$ cat src/rtl/period_timer_pkg.sv
// period_timer shared types and constants.
// Overrun detection is built only with PERIOD_TIMER_OVERRUN_EN defined.
package period_timer_pkg;

  localparam int CNT_W = 20;

  localparam logic [CNT_W-1:0] PERIOD_RST = 20'hFFFFF;

  typedef enum logic [1:0] {
    IDLE = 2'd0,
    RUN  = 2'd1,
    HOLD = 2'd2
  } timer_state_t;

  typedef struct packed {
    logic [CNT_W-1:0] period;
    logic             periodic;
  } timer_cfg_t;

endpackage

$ cat src/rtl/period_timer_if.sv
// Control and tick handshake bundle for period_timer.
// master = controller side, slave = timer side.
interface period_timer_if;
  import period_timer_pkg::*;

  logic             cfg_we;
  logic [CNT_W-1:0] cfg_period;
  logic             cfg_periodic;
  logic             start;
  logic             stop;
  logic             tick_valid;
  logic             tick_ack;
  logic             busy;
  logic             overrun;
  logic             ovr_clr;

  modport master (
    output cfg_we,
    output cfg_period,
    output cfg_periodic,
    output start,
    output stop,
    output tick_ack,
    output ovr_clr,
    input  tick_valid,
    input  busy,
    input  overrun
  );

  modport slave (
    input  cfg_we,
    input  cfg_period,
    input  cfg_periodic,
    input  start,
    input  stop,
    input  tick_ack,
    input  ovr_clr,
    output tick_valid,
    output busy,
    output overrun
  );

endinterface

$ cat src/rtl/period_timer_tick_hs.sv
// tick_hs: tick_valid/tick_ack register with optional sticky overrun.
// Overrun logic exists only with PERIOD_TIMER_OVERRUN_EN defined.
module tick_hs (
  input  logic clk,
  input  logic rst_n,
  input  logic set,
  input  logic ack,
  input  logic flush,
  input  logic ovr_clr,
  output logic valid,
  output logic overrun
);

  always_ff @(posedge clk or negedge rst_n) begin
    if (!rst_n) begin
      valid <= 1'b0;
    end else if (flush) begin
      valid <= 1'b0;
    end else if (set) begin
      valid <= 1'b1;
    end else if (ack) begin
      valid <= 1'b0;
    end
  end

`ifdef PERIOD_TIMER_OVERRUN_EN
  logic ovr_set;

  // a new tick landing on an unacked one is lost
  assign ovr_set = set & valid & ~ack;

  always_ff @(posedge clk or negedge rst_n) begin
    if (!rst_n) begin
      overrun <= 1'b0;
    end else if (ovr_set) begin
      overrun <= 1'b1;
    end else if (ovr_clr) begin
      overrun <= 1'b0;
    end
  end
`else
  logic unused_ovr_clr;

  assign unused_ovr_clr = ovr_clr;
  assign overrun        = 1'b0;
`endif

endmodule

$ cat src/rtl/period_timer.sv
// period_timer: one-shot/periodic tick control around up_counter.
// Optional overrun flag: define PERIOD_TIMER_OVERRUN_EN.
module period_timer
  import period_timer_pkg::*;
(
  input  logic             clk,
  input  logic             rst_n,
  period_timer_if.slave    bus,
  input  logic [CNT_W-1:0] cnt_q,
  output logic             cnt_sclr
);

  timer_state_t state_q;
  timer_state_t state_d;
  timer_cfg_t   cfg_q;

  logic hit;
  logic running;
  logic busy;
  logic tick_set;
  logic flush;
  logic tick_valid;
  logic overrun;

  always_comb begin
    hit      = (cnt_q == cfg_q.period);
    running  = (state_q == RUN);
    busy     = (state_q != IDLE);
    tick_set = running & hit & ~bus.stop;
    flush    = busy & bus.stop;
    cnt_sclr = ~running | hit;
  end

  always_ff @(posedge clk or negedge rst_n) begin
    if (!rst_n) begin
      state_q <= IDLE;
    end else begin
      state_q <= state_d;
    end
  end

  always_comb begin
    state_d = state_q;
    unique case (state_q)
      IDLE: begin
        if (bus.start) begin
          state_d = RUN;
        end
      end
      RUN: begin
        if (bus.stop) begin
          state_d = IDLE;
        end else if (hit && !cfg_q.periodic) begin
          state_d = HOLD;
        end
      end
      HOLD: begin
        if (bus.stop) begin
          state_d = IDLE;
        end else if (tick_valid && bus.tick_ack) begin
          state_d = IDLE;
        end
      end
      default: begin
        state_d = IDLE;
      end
    endcase
  end

  // configuration is frozen while the timer is busy
  always_ff @(posedge clk or negedge rst_n) begin
    if (!rst_n) begin
      cfg_q.period   <= PERIOD_RST;
      cfg_q.periodic <= 1'b0;
    end else if (!busy && bus.cfg_we) begin
      cfg_q.period   <= bus.cfg_period;
      cfg_q.periodic <= bus.cfg_periodic;
    end
  end

  tick_hs u_tick_hs (
    .clk     (clk),
    .rst_n   (rst_n),
    .set     (tick_set),
    .ack     (bus.tick_ack),
    .flush   (flush),
    .ovr_clr (bus.ovr_clr),
    .valid   (tick_valid),
    .overrun (overrun)
  );

  assign bus.tick_valid = tick_valid;
  assign bus.busy       = busy;
  assign bus.overrun    = overrun;

endmodule

$ cat src/flat_wrapper.sv
// flat-port wrapper written by rule: the top's interface ports become plain ports
module period_timer_flat import period_timer_pkg::*;
  (clk, rst_n, cnt_q, cnt_sclr, bus_cfg_we, bus_cfg_period, bus_cfg_periodic, bus_start, bus_stop, bus_tick_ack, bus_ovr_clr, bus_tick_valid, bus_busy, bus_overrun);
  period_timer_if bus_i ();
  input  logic clk;
  input  logic rst_n;
  input  logic [CNT_W-1:0] cnt_q;
  output logic cnt_sclr;
  input wire logic [$bits(bus_i.cfg_we)-1:0] bus_cfg_we;
  input wire logic [$bits(bus_i.cfg_period)-1:0] bus_cfg_period;
  input wire logic [$bits(bus_i.cfg_periodic)-1:0] bus_cfg_periodic;
  input wire logic [$bits(bus_i.start)-1:0] bus_start;
  input wire logic [$bits(bus_i.stop)-1:0] bus_stop;
  input wire logic [$bits(bus_i.tick_ack)-1:0] bus_tick_ack;
  input wire logic [$bits(bus_i.ovr_clr)-1:0] bus_ovr_clr;
  output wire logic [$bits(bus_i.tick_valid)-1:0] bus_tick_valid;
  output wire logic [$bits(bus_i.busy)-1:0] bus_busy;
  output wire logic [$bits(bus_i.overrun)-1:0] bus_overrun;
  assign bus_i.cfg_we = bus_cfg_we;
  assign bus_i.cfg_period = bus_cfg_period;
  assign bus_i.cfg_periodic = bus_cfg_periodic;
  assign bus_i.start = bus_start;
  assign bus_i.stop = bus_stop;
  assign bus_i.tick_ack = bus_tick_ack;
  assign bus_i.ovr_clr = bus_ovr_clr;
  assign bus_tick_valid = bus_i.tick_valid;
  assign bus_busy = bus_i.busy;
  assign bus_overrun = bus_i.overrun;
  period_timer u_core (.clk(clk), .rst_n(rst_n), .bus(bus_i), .cnt_q(cnt_q), .cnt_sclr(cnt_sclr));
endmodule
$ cat config.mk
export PLATFORM = asap7
export DESIGN_NAME = period_timer_flat
export DESIGN_NICKNAME = d
export VERILOG_FILES = /design/src/rtl/period_timer_pkg.sv /design/src/rtl/period_timer_if.sv /design/src/rtl/period_timer_tick_hs.sv /design/src/rtl/period_timer.sv /design/src/flat_wrapper.sv
export SDC_FILE = /design/constraint.sdc
export NUM_CORES = 1
export LEC_CHECK = 0
export ABC_AREA = 1
export BUFFER_PORTS_ARGS = -buffer_cell BUFx4_ASAP7_75t_R
export CORE_MARGIN = 0.75
export CORE_UTILIZATION = 53
export CORNER = WC
export DETAILED_ROUTE_END_ITERATION = 8
export HOLD_SLACK_MARGIN = 15.0
export PLACE_DENSITY = 0.82
export SLEW_MARGIN = 20
export SYNTH_ARGS = -nofsm -noshare
export SYNTH_HDL_FRONTEND = slang
export SYNTH_SLANG_ARGS = --single-unit
$ cat constraint.sdc
# times in ps, capacitances in fF
create_clock -name clk -period 400 [get_ports clk]
set_clock_uncertainty 10 [all_clocks]
set_input_delay 40 -clock clk [delete_from_list [all_inputs] [get_ports clk]]
set_output_delay 40 -clock clk [all_outputs]
set_load 1 [all_outputs]
* Word level (Yosys, flattened, before mapping)
Index checks and enable logic that the tools add are counted.
** Operators by class
- Equal/unequal tests :: 6
- Mux-type cells :: 9
- Bitwise operators :: 6
- Reduce and logical (&&, ||, !) cells :: 9
** Operators by type and width (number)
- $eq 20x20->1 :: 1
- $mux 2 :: 5
- $pmux 2 s3 :: 1
- $and 1x1->1 :: 3
- $logic_and 1x1->1 :: 3
- $mux 1 :: 3
- $ne 3x2->1 const B :: 1
- $ne 3x3->1 const B :: 1
- $reduce_and 3->1 :: 1
- $reduce_bool 3->1 :: 1
- $eq 2x1->1 const B :: 1
- $eq 2x2->1 const B :: 1
- $logic_not 1->1 :: 2
- $logic_not 2->1 :: 1
- $ne 2x2->1 const B :: 1
- $not 1->1 :: 2
- $reduce_bool 2->1 :: 1
- $or 1x1->1 :: 1
** Storage, ports and cells
- Register bits :: 24
- Bits of input ports :: 48
- Output and inout port bits :: 4
- Logic and storage cells :: 34

* Longest topological paths before layout
Gate-level depths: netlist of the first run.
- Word-level depth :: 5
- Mapped depth :: 7
- Gate-level depth less buffers :: 7

* By module
From an unflattened synthesis of the first run, not the netlist that was laid out.
** Unflattened totals
- Cells, all modules :: 153
- Area, all modules :: 23.007 µm²
** Modules (own cells, without submodules)
- period_timer :: times used 1, cells each 144, area an instance 22.001 µm², seq. area each 8.719 µm²
- tick_hs :: times used 1, cells each 9, area an instance 1.006 µm², seq. area each 0.379 µm²

* Worst setup path after synthesis of the first run
No wires, ideal clock.
- Path kind :: reg-to-reg
- Start point :: reg u_core.cfg_q[3] (netlist name)
- End point :: reg u_core.state_q[0]
- Arrival time :: 282.9 ps
- Required time :: 352.5 ps
- Slack :: 69.6 ps
- Stages on the path, launching flop included :: 8
- Path buffers :: 0
- Clock period less this slack :: 330.4 ps
- Cell sequence :: DFFASRHQNx1 -> XNOR2x1 -> NOR2x1 -> NAND2x1 -> NOR2x1 -> NAND3x2 -> OAI21x1 -> OAI21x1
** On the way
- Longest elaborated chain between the ends :: 4
** Ends and longest elaborated chain
- start: declaration :: line period_timer.sv:15 : timer_cfg_t cfg_q;
- $eq 20x20->1 :: line period_timer.sv:26 : hit = (cnt_q == cfg_q.period);
- $logic_and 1x1->1 :: line period_timer.sv:53 : end else if (hit && !cfg_q.periodic) begin
- $ne 3x3->1 (no source line)
- $reduce_and 3->1 (no source line)
- end signal: assignment :: line period_timer.sv:38 : state_q <= state_d;
- end: declaration :: line period_timer.sv:13 : timer_state_t state_q;
No other way between the ends.
A chain may end at the register's enable or synchronous reset.

* Worst setup path after layout of the first run
- Start point :: reg u_core.cfg_q[17] (netlist name)
- End point :: out cnt_sclr
** On the way
- Longest elaborated chain between the ends :: 2
** Ends and longest elaborated chain
- $eq 20x20->1 :: line period_timer.sv:26
- $or 1x1->1 :: line period_timer.sv:31 : cnt_sclr = ~running | hit;
- end: declaration :: line flat_wrapper.sv:8 : output logic cnt_sclr;
No other way between the ends.

==> results.txt, run 1 <==
- Counting flops with an async set or reset pin after synthesis yields a share of 100%.
* CP startpoint kind: flip-flop
- The flow ran to the end, but the final reports show violations.
- Setup repair after global routing could not meet its margin everywhere.
- Most used standard cells in the synthesized netlist: NOR2x1, DFFASRHQNx1, AO21x2
* Worst slew margin relative to its limit: 32.6%
* Count of yosys warnings during synthesis: 1
* Tightest Hold Check Type: input pin to flip-flop
* Effective utilization at floorplan: 54.1%
- Before antenna repair, the detailed router went through 3 iterations.
- GRT Residual Overflow: 0
- After detailed routing, the average wire length per cell comes to 1.42 um.
* HPWL reported at the end of detailed placement: 329 um
- The initialized floorplan defines 24 standard-cell rows.
* Achievable clock frequency: 2260 MHz
- The tree is rooted in a BUFx2.
- Period utilization: 111%
- Final worst setup slack: -43.1 ps
- The first global-routing pass estimated 757 um of wire.
- Number of pins with negative max-slew slack in the final report: 0
* Most used cell along the critical path: NOR2x1
- Worst-case vdd ir drop: 2.25 mV
* CTS tree: built
* Cell types occupying the most area after synthesis: DFFASRHQNx1, NOR2x1, XNOR2x1
* Critical Setup Path Class: flip-flop to primary output
- Core region area: 42.3 sq um
- The checks that failed: setup timing.
- The worst path in the final design needs a cycle of 443 ps, including I/O delays and setup.
- Registers take 9.10 sq um.
- Number of DRC markers after the initial detailed-route iteration: 16
- STA classifies the critical path endpoint as a primary output.
- Entering global routing, the biggest net connects 43 pins.
- Port bufs: 49
- Clock-pin slew was measured on the worst setup and hold paths at 65 ps.
* Mean post-synth cell area: 0.154 sq um
- Routed vias: 1741
* Max stage delay cell, worst path: DFFASRHQNx1
* All-Layer GR Usage: 8.89%
- Top-area cell type share of the netlist area: 39.7%
* Maximum clock path buffer count: 2
- Max-cap viol count: 0
* Final net count: 327
* Final setup viols: 1
* Post-Syn Area: 22.9 sq um
- Fin. Hold Viols: 0
- Y dimension of the die: 8.07 um
- For this run, the register share of the synthesized area comes to 39.7%.
- In this run, CTS created clock tree buffers numbering 3.
- CTS built an H-tree with a depth of 1.
* CP required: 350 ps
- In this run, synthesis produced a sequential element count of 24.
- Power comes to 331 uW.
- Chain of cells forming the critical path: XNOR2x1 > NOR2x1 > NAND2x1 > NOR2x1 > NAND3x2 > NAND3x1 > BUFx4f
- At the end of routability-driven placement, the weighted congestion stood at 0.585.
* Static power due to leakage: 0.337 uW
- Number of I/O pins: 52
* Power density over the cells: 9710 nW/um^2
- In this run the worst path has a maximum fanout of 2.
- Worst slew pin tran: 216 ps
- Hold Worst Slack: 17.8 ps
* Most frequent cell after synthesis: NOR2x1
* Ratio of cells with drive above 1 in the final layout: 50.0%
- For this run, design rule violations remaining after detail routing come to 0.
- Top FF cell, synth: DFFASRHQNx1
- Counting every sink on the clock net gives 24.
* Worst-skew pair later-pin latency: 74 ps
- Internal power contribution: 206 uW
* Post-Synthesis Cells: 149
* Area added between synthesis and finish: 48.9%
- 0 antenna diodes ended up in the layout.
* Die area: 65.2 sq um
- Summing all multi-input logic gate instances after layout gives 12.4 sq um.
- The layout has 194 filler cells.
- Vias in the first global route: 1856
- In the routed layout, each cell is associated on average with a via count of 5.34.
- The detail route stage leaves a number of antenna-violating nets equal to 0.
- Synthesis instantiated 26 different standard cells from the library.
- Net Sw Frac: 37.8%
* Combinational share of power: 57.5%
- Library cell occupying the most area in the post-synthesis netlist: DFFASRHQNx1
- Reported net switching power: 125 uW
* Data arrival time at the worst-slack endpoint: 393 ps
- For this block, the routed nets add up to 463 um of wire.
- Width of the die: 8.07 um
- The largest single stage delay on the critical path is 112 ps.
- Sequential Power Share: 33.7%
- Part of the power in the clock network: 8.9%
[cells by family after synthesis]
kind of cell | Yosys count | synth area share, %
xor gates and xnor gates | 21 | 15.8
buffers and inverters | 13 | 5.79
and+or+nand+nor | 62 | 25.8
DFF | 24 | 39.7
other | 2 | 0.382
AOI/OAI and AO/OA | 27 | 12.4
[flip-flops by register name, indices dropped and copies added, names as in the netlist]
register,flops
u_core.state_q,2
u_core.u_tick_hs.valid,1
u_core.cfg_q,21
[worst paths after layout]
check                      depth (start not counted)                endpoint                    from  slack (ps)
max                                                7                cnt_sclr        u_core.cfg_q[17]         -43
min                                                3        u_core.cfg_q[12]      bus_cfg_period[11]          18
max reg2reg                                        8  u_core.u_tick_hs.valid        u_core.cfg_q[15]          17
min reg2reg                                        2  u_core.u_tick_hs.valid  u_core.u_tick_hs.valid          97
max in group asynchronous                          3         u_core.cfg_q[2]                   rst_n         233
min in group asynchronous                          3       u_core.state_q[0]                   rst_n          40
[per-stage QoR]
step	setup WS, ps	TNS, ps	utilization (%)	cells	area [sq um]
3_5_place_dp	29.2	0	69.6	264	29.5
2_1_floorplan	69.6	0	-	172	23.9
3_3_place_gp	33.9	0	69.6	264	29.5
4_1_cts	-42.1	-42.1	78.5	314	33.2
5_1_grt	-61.2	-61.2	80.5	326	34.1
6_report	-43.1	-43.1	80.5	326	34.1
[what timing repair did]
action                                  CTS  global route
endpoints found under the setup margin    1             2
resized for setup                         1             0
hold buffers                             29            11
setup buffers                            17             1
pin swaps                                 8             1
hold endpoints to repair                 48            11
[routing by layer]
metal / routed length, um / global-route usage (%) / share of wire (%)
M2: 138 / 16.3 / 30
M3: 263 / 20.4 / 57
M4: 33 / 2.21 / 7.1
M5: 26 / 3.99 / 5.6
M6: 0 / 0 / 0
M7: 0 / 0 / 0
[power groups by stage]
stage,clock [uW],sequential [uW],combinational [uW]
after CTS,29.8,111,187
after detailed placement,0,117,159
after global placement,0,116,156
after global routing,31.0,113,200
final,29.4,112,190
after floorplan,0,115,139
[area by class of cell]
type,count,share of cell area [%]
clock buffer,4,1.15
tap,48,4.10
timing repair buffer,109,27.7
tie,25,3.21
inverter,6,0.770
sequential,24,26.7
multi-input combinational,110,36.3
[placed cells by master, fill, tap and decap left out, drive strengths merged, types with 2 or more instances in the layout]
master and n:
BUF 113, NOR2 43, DFFASRHQN 24, TIEHI 24
AO21 22, XNOR2 19, NAND2 8, INV 6
AND3 3, NAND3 3, XOR2 2, AND2 2
OAI22 2, OAI21 2
[worst max-delay path: cells and delay by family (launching register included)]
family | cells | cell delay, ps
AND/OR/NAND/NOR | 5 | 127
flip-flops | 1 | 112
XOR/XNOR | 1 | 48
buffers and inverters | 1 | 31
No activity file was read; power rests on OpenSTA's default activity.
==> run 2, diff against run 1 <==
--- a/config.mk
+++ b/config.mk
@@ -8,11 +8,11 @@
 export ABC_AREA = 1
 export BUFFER_PORTS_ARGS = -buffer_cell BUFx4_ASAP7_75t_R
 export CORE_MARGIN = 0.75
-export CORE_UTILIZATION = 53
+export CORE_UTILIZATION = 45
 export CORNER = WC
 export DETAILED_ROUTE_END_ITERATION = 8
 export HOLD_SLACK_MARGIN = 15.0
-export PLACE_DENSITY = 0.82
+export PLACE_DENSITY = 0.71
 export SLEW_MARGIN = 20
 export SYNTH_ARGS = -nofsm -noshare
 export SYNTH_HDL_FRONTEND = slang
==> run 2 against run 1 <==
  * Final area increased by 1.4%
  * Routed wire length down 8.0%
  * Power up 0.41%
  * Largest power group unchanged
  * Flip-flop and latch count did not move
  * Fmax up 1.0%
  * The run still ends with setup timing unresolved
  * Non-clock buffer count increased by 5
  * Setup slack better by 4.5 ps
  * Critical path type unchanged
  * Sequential share of layout area is 0.37 points lower
  * Hold slack gained 2.3 ps
==> results.txt, run 2 (synthesized netlist as in run 1, its figures left out) <==
* Outcome: complete, but fails checks (unchanged)
- Failing checks: setup timing (unchanged)
* Via-to-Cell Ratio: 5.11 (was 5.34)
- The final number of setup-violating endpoints came to 2 (was 1).
* Area added between synthesis and finish: 51.0% (was 48.9%)
- The type of the worst setup path was flip-flop to primary output (unchanged).
- The deepest clock path buffer count is 2 (unchanged).
- The global-route wire length before repair came to 735 um (was 757 um).
- Highest-count cells in the layout ignoring fill and taps: BUFx2, BUFx4, NOR2x1 (unchanged).
* CP required: 350 ps (about the same)
- Width of the die: 8.63 um (was 8.07 um)
- The dominant delay contributor by cell family on the critical path is simple AND/OR/NAND/NOR gates (unchanged).
* Register with the highest flop count: u_core.cfg_q (unchanged)
- Placer congestion estimate: 0.527 (was 0.585)
- The buffer type at the clock tree root is BUFx2 (unchanged).
* Min cycle time layout: 439 ps (was 443 ps)
* Hold Worst Slack: 20.1 ps (was 17.8 ps)
- Core region area: 50.0 sq um (was 42.3 sq um)
* Number of detailed-routing iterations run before antenna repair: 2 (was 3)
- The largest net degree at the start of global routing came to 43 (unchanged).
- The normalized max-slew margin is 33.7% (was 32.6%).
- The number of slew-limit violations in the final report was 0 (unchanged).
- The number of nets in the layout is 332 (was 327).
- The final cell area excluding filler cells is 34.6 sq um (was 34.1 sq um).
- The leading cell type in the layout, fill and taps excluded is BUFx2 (unchanged).
- Largest registers ranked by flip-flop count: u_core.cfg_q x21, u_core.state_q x2, u_core.u_tick_hs.valid x1 (unchanged).
- Period utilization: 110% (was 111%)
- The fraction of final layout cells sized beyond drive strength 1 was 50.9% (was 50.0%).
- Max stage delay cell, worst path: DFFASRHQNx1 (unchanged)
- Fin. Hold Viols: 0 (unchanged)
- The flip-flop count of the largest register after layout was 21 (unchanged).
* Combined buffer and inverter count along the critical path: 1 (unchanged)
- Effective utilization at floorplan: 45.8% (was 54.1%)
- The startpoint type of the worst setup path is a flip-flop (unchanged).
* Worst slew pin tran: 212 ps (was 216 ps)
- Data arrival time at the worst-slack endpoint: 389 ps (was 393 ps)
* Chain of cells forming the critical path: XNOR2x1 > NOR2x1 > NAND2x1 > NOR2x1 > NAND3x2 > NAND3x1 > BUFx4f (unchanged)
- Std cell rows: 26 (was 24)
- The biggest cell delay along the critical path came to 107 ps (was 112 ps).
- Number of CTS-inserted buffers: 3 (unchanged)
- The cell repeated most along the worst path was NOR2x1 (unchanged).
* GRT Residual Overflow: 0 (unchanged)
- HPWL reported at the end of detailed placement: 314 um (was 329 um)
* Vias in the first global route: 1817 (was 1856)
- Port bufs: 49 (unchanged)
- Worst Setup End Kind: primary output (unchanged)
- The total detailed-routing wirelength was 426 um (was 463 um).
- The number of diodes added for antenna fixing was 0 (unchanged).
- Worst-skew pair later-pin latency: 72 ps (was 74 ps)
- The average wire per cell in the routed design came to 1.27 um (was 1.42 um).
- Static power due to leakage: 0.342 uW (was 0.337 uW)
- The power consumption came to 333 uW (was 331 uW).
- The post-CTS clock slew at the launch and capture registers of the worst setup and hold paths came to 63 ps (was 65 ps).
- The area of the die was 74.5 sq um (was 65.2 sq um).
* Power density over the cells: 9620 nW/um^2 (was 9710 nW/um^2)
- Number of I/O pins: 52 (unchanged)
- Tightest Hold Check Type: input pin to flip-flop (unchanged)
- The CTS tree is built (unchanged).
- Y dimension of the die: 8.63 um (was 8.07 um)
- Maximum net fanout on the critical path: 2 (unchanged)
* Final worst setup slack: -38.6 ps (was -43.1 ps)
- Max-cap viol count: 0 (unchanged)
- The global-route total usage across every layer is 7.41% (was 8.89%).
- The post-detailed-placement cell area is 29.6 sq um (was 29.5 sq um).
- The DRC violation count after routing is 0 (unchanged).
- Total number of clock tree sinks: 24 (unchanged)
- Achievable clock frequency: 2280 MHz (was 2260 MHz)
* Residual antenna-violating net count after detailed routing: 0 (unchanged)
- The maximum ir drop on the vdd rail was 2.62 mV (was 2.25 mV).
- The initial DRC count was 19 (was 16).
- Total negative slack: -44.4 ps (was -43.1 ps)
- Routed vias: 1711 (was 1741)
- Setup repair after global routing missed its margin: true (unchanged)
- H-tree levels: 1 (unchanged)
-- run 2: changes by cell type in the layout (fill, tap and decap cells not counted) --
cell   previous run  this run
BUFx2            62        67
-- run 2: area by class of cell --
cell class | instances | area (sq um)
Clock buffer | 4 | 0.394
Fill cell | 272 | 15.5
Inverter | 6 | 0.262
Multi-Input combinational cell | 110 | 12.4
Sequential cell | 24 | 9.10
Tap cell | 52 | 1.52
Tie cell | 25 | 1.09
Timing Repair Buffer | 114 | 9.83
-- run 2: per-layer routing --
| layer | routed length [um] | GRT usage [%] |
|---|---|---|
| M7 | 0 | 0 |
| M2 | 145 | 14.5 |
| M4 | 26 | 1.69 |
| M3 | 235 | 17.1 |
| M5 | 20 | 2.29 |
| M6 | 0 | 0 |
-- run 2: path summary, 6_finish.rpt --
kind                            cells past startpoint              startpoint                     end  slack [ps]
worst min register to register                      2  u_core.u_tick_hs.valid  u_core.u_tick_hs.valid          98
worst max register to register                      9        u_core.cfg_q[16]  u_core.u_tick_hs.valid          -6
max in group asynchronous                           3                   rst_n        u_core.cfg_q[16]         238
worst max-delay path                                7        u_core.cfg_q[16]                cnt_sclr         -39
worst min-delay path                                5                bus_stop       u_core.state_q[0]          20
min in group asynchronous                           3                   rst_n         u_core.cfg_q[0]          35
-- run 2: power breakdown --
| part | total, uW | internal (uW) | switching [uW] |
|---|---|---|---|
| sequential | 111 | 89.3 | 21.7 |
| clock | 29.0 | 12.7 | 16.4 |
| combinational | 193 | 107 | 85.5 |
| total | 333 | 209 | 123 |
-- run 2: worst min-delay path, cell delays in order --
cell,delay (ps)
BUFx4,29
INVx1,11
AND3x1,31
OAI21x1,15
OAI21x1,11
-- run 2: per-stage QoR --
stage	instances	setup slack, ps	utilization (%)
after global placement	268	34.0	59.1
after CTS	320	-43.3	66.9
after global routing	335	-58.4	69.1
after floorplan	172	69.6	-
final	335	-38.6	69.1
after detailed placement	268	30.0	59.1
-- run 2: timing repair --
action | CTS | global route
hold buffers | 30 | 11
cloned | 0 | 0
resized for setup | 1 | 0
endpoints found under the hold margin | 48 | 11
setup endpoints to repair | 1 | 1
setup buffers | 18 | 4
pin swaps | 11 | 9
==> run 3, diff against run 2 <==
==> constraint.sdc (replaced) <==
# times in ps, capacitances in fF
create_clock -name clk -period 510 [get_ports clk]
set_clock_uncertainty 10 [all_clocks]
set_input_delay 51 -clock clk [delete_from_list [all_inputs] [get_ports clk]]
set_output_delay 51 -clock clk [all_outputs]
set_load 1 [all_outputs]
==> run 3 against run 2 <==
  * The flow now finishes without violations
  * Clock-buffer cell count unchanged
  * Die area is the same
  * Non-clock buffer count shrank 38
  * Clock power shrank 19%
  * Final area decreased by 8.2%
  * Core utilization down 5.7 points
  * Global-route usage decreased by 0.48 points
  * Sequential share of layout area is 2.4 points higher
  * Flip-flop and latch count stayed put
==> results.txt, run 3 (synthesized netlist as in run 1, its figures left out) <==
- The start of the worst register-to-register path is u_core.state_q[1] (was u_core.cfg_q[16]).
- The amount of wire on M3 after detailed routing came to 189 um (was 235 um).
* Most common library cell in the layout ignoring fill and taps: BUFx4 (was BUFx2)
- For this run, the top clock speed supported by timing is 2110 MHz.
* H-tree levels: 1 (unchanged)
- The deepest clock path buffer count came to 2 (unchanged).
- The half-perimeter wire length after detailed placement came to 300 um (was 314 um).
* Number of diodes added for antenna fixing: 0 (unchanged)
- The total leakage power was 0.302 uW (was 0.342 uW).
* Total number of clock tree sinks: 24 (unchanged)
- The wire length on M4 was 28 um (was 26 um).
- Register with the highest flop count: u_core.cfg_q (unchanged)
- The average wire per cell in the routed design was 1.26 um (was 1.27 um).
- Clock input transition at the sequential cells of the worst setup and hold paths: 64 ps (was 63 ps)
- Fin. Hold Viols: 0 (unchanged)
- The leftover overflow at the end of global routing came to 0 (unchanged).
* Worst-skew pair later-pin latency: 74 ps (was 72 ps)
- The number of search-and-repair iterations in the first detailed-routing pass came to 3 (was 2).
- Post-DP Area: 29.5 sq um (was 29.6 sq um)
- The initial DRC count was 39 (was 19).
- Layout fillers: 270 (was 272)
- CP startpoint kind: flip-flop (unchanged)
- Final worst setup slack: 35.3 ps (was -38.6 ps)
- Cell area after layout: 31.7 sq um (was 34.6 sq um)
- Ratio of cells with drive above 1 in the final layout: 43.3% (was 50.9%)
* Via-to-Cell Ratio: 5.07 (was 5.11)
- Min cycle time layout: 475 ps
* Final routed DRC violation total: 0 (unchanged)
- The buffer type at the clock tree root is BUFx2 (unchanged).
* Max-cap viol count: 0 (unchanged)
- The global-route wire length before repair came to 676 um (was 735 um).
* Routed vias: 1507 (was 1711)
- All-Layer GR Usage: 6.94% (was 7.41%)
- Vias in the first global route: 1731 (was 1817)
- The width of the chip came to 8.63 um (unchanged).
* Period utilization: 93.1%
* Largest register FFs: 21 (unchanged)
- The CTS tree is built (unchanged).
- Worst-case vdd ir drop: 1.46 mV (was 2.62 mV)
- The final-layout setup total negative slack was 0 ps (was -44.4 ps).
- The type of the worst setup path is flip-flop to primary output (unchanged).
- The area added between synthesis and finish is 38.6% (was 51.0%).
* Final setup viols: 0 (was 2)
* Worst slew pin tran: 208 ps (was 212 ps)
* Worst Setup End Kind: primary output (unchanged)
- Port bufs: 49 (unchanged)
- Min-delay src: bus_cfg_period[18] (was bus_stop)
* Final net count: 294 (was 332)
- Crit. Startpoint: u_core.cfg_q[13] (was u_core.cfg_q[16])
- The path category of the worst min-delay check is input pin to flip-flop (unchanged).
- The M2 routed wirelength after detailed routing was 132 um (was 145 um).
- The power per cell area is 7500 nW/um^2 (was 9620 nW/um^2).
- Std cell rows: 26 (unchanged)
- Core region area: 50.0 sq um (unchanged)
- The area of the die was 74.5 sq um (unchanged).
- Outcome: finished clean (was complete, but fails checks).
- The count of cells along the worst register-to-register path came to 3 (was 9).
* Highest-count cells in the layout ignoring fill and taps: BUFx4, NOR2x1, BUFx2 (was BUFx2, BUFx4, NOR2x1)
* Effective utilization at floorplan: 45.8% (unchanged)
- Setup repair after global routing missed its margin: false (was true).
- Setup Slack @ Placement: 121 ps (was 30.0 ps)
* Maximum net fanout on the critical path: 3 (was 2)
* Number of pins with negative max-slew slack in the final report: 0 (unchanged)
- The largest net degree at the start of global routing is 43 (unchanged).
* Total detailed-routing wirelength: 375 um (was 426 um)
* Placer congestion estimate: 0.522 (was 0.527)
- Hold Worst Slack: 22.7 ps (was 20.1 ps)
* Y dimension of the die: 8.63 um (unchanged)
- The data arrival time of the critical path came to 414 ps (was 389 ps).
- Resized cells post-CTS: 0 (was 1)
- The number of buffers added by the clock tree synthesis step was 3 (unchanged).
- The required time of the worst setup path was 449 ps (was 350 ps).
* Largest registers ranked by flip-flop count: u_core.cfg_q x21, u_core.state_q x2, u_core.u_tick_hs.valid x1 (unchanged)
* Number of I/O pins: 52 (unchanged)
- The antenna violation net count after detailed routing came to 0 (unchanged).
- Worst Hold Path Cells: 3 (was 5)
* Worst slew margin relative to its limit: 35.1% (was 33.7%)
## run 3: cell types whose count changed in the layout (fill, tap and decap cells not counted), sizes merged
cell  change
BUF      -38
## run 3: final cells by class
cell class	instances	area [sq um]	area share (%)
multi-input cells	110	12.4	39.0
tie cells	25	1.09	3.45
clock buffers	4	0.394	1.24
repair buffers	76	6.98	22.0
flip-flops and latches	24	9.10	28.7
well taps	52	1.52	4.78
inverters	6	0.262	0.827
## run 3: path summary, 6_finish.rpt
| kind | end | slack (ps) |
|---|---|---|
| max | cnt_sclr | 35 |
| min | u_core.cfg_q[19] | 23 |
| max reg2reg | u_core.cfg_q[8] | 107 |
| min reg2reg | u_core.u_tick_hs.valid | 74 |
| max in group asynchronous | u_core.cfg_q[14] | 341 |
| min in group asynchronous | u_core.u_tick_hs.valid | 42 |
## run 3: what timing repair did
item	in CTS	in global routing
hold buffers	26	0
setup buffers	0	0
endpoints found under the setup margin	0	0
endpoints found under the hold margin	48	0
## run 3: critical path, stage by stage, from the launching register on
cell and delay [ps]:
DFFASRHQNx1 113, XNOR2x1 49, NOR2x1 28, NAND2x1 25
NOR2x1 30, NAND3x2 33, NAND3x1 18, BUFx4 42
## run 3: routing by layer
| layer | vias up | global-route usage, % | share of wire, % |
|---|---|---|---|
| M7 | - | 0 | 0 |
| M6 | 0 | 0 | 0 |
| M5 | 0 | 3.49 | 6.7 |
| M4 | 32 | 1.69 | 7.5 |
| M3 | 80 | 14.9 | 50 |
| M2 | 788 | 13.7 | 35 |
| M1 | 607 | - | - |
## run 3: metrics by stage
step	utilization, %	total power, uW	instances
floorplan	-	199	172
global placement	58.9	212	267
detailed placement	58.9	214	267
CTS	63.4	239	297
global route	63.4	249	297
finish	63.4	238	297
## run 3: report_power, final
part | total [uW] | leakage [uW] | switching (uW) | internal, uW
Clock | 23.4 | 0.00613 | 13.4 | 9.93
Combinational | 124 | 0.241 | 56.5 | 67.4
Sequential | 90.6 | 0.0550 | 20.5 | 70.0
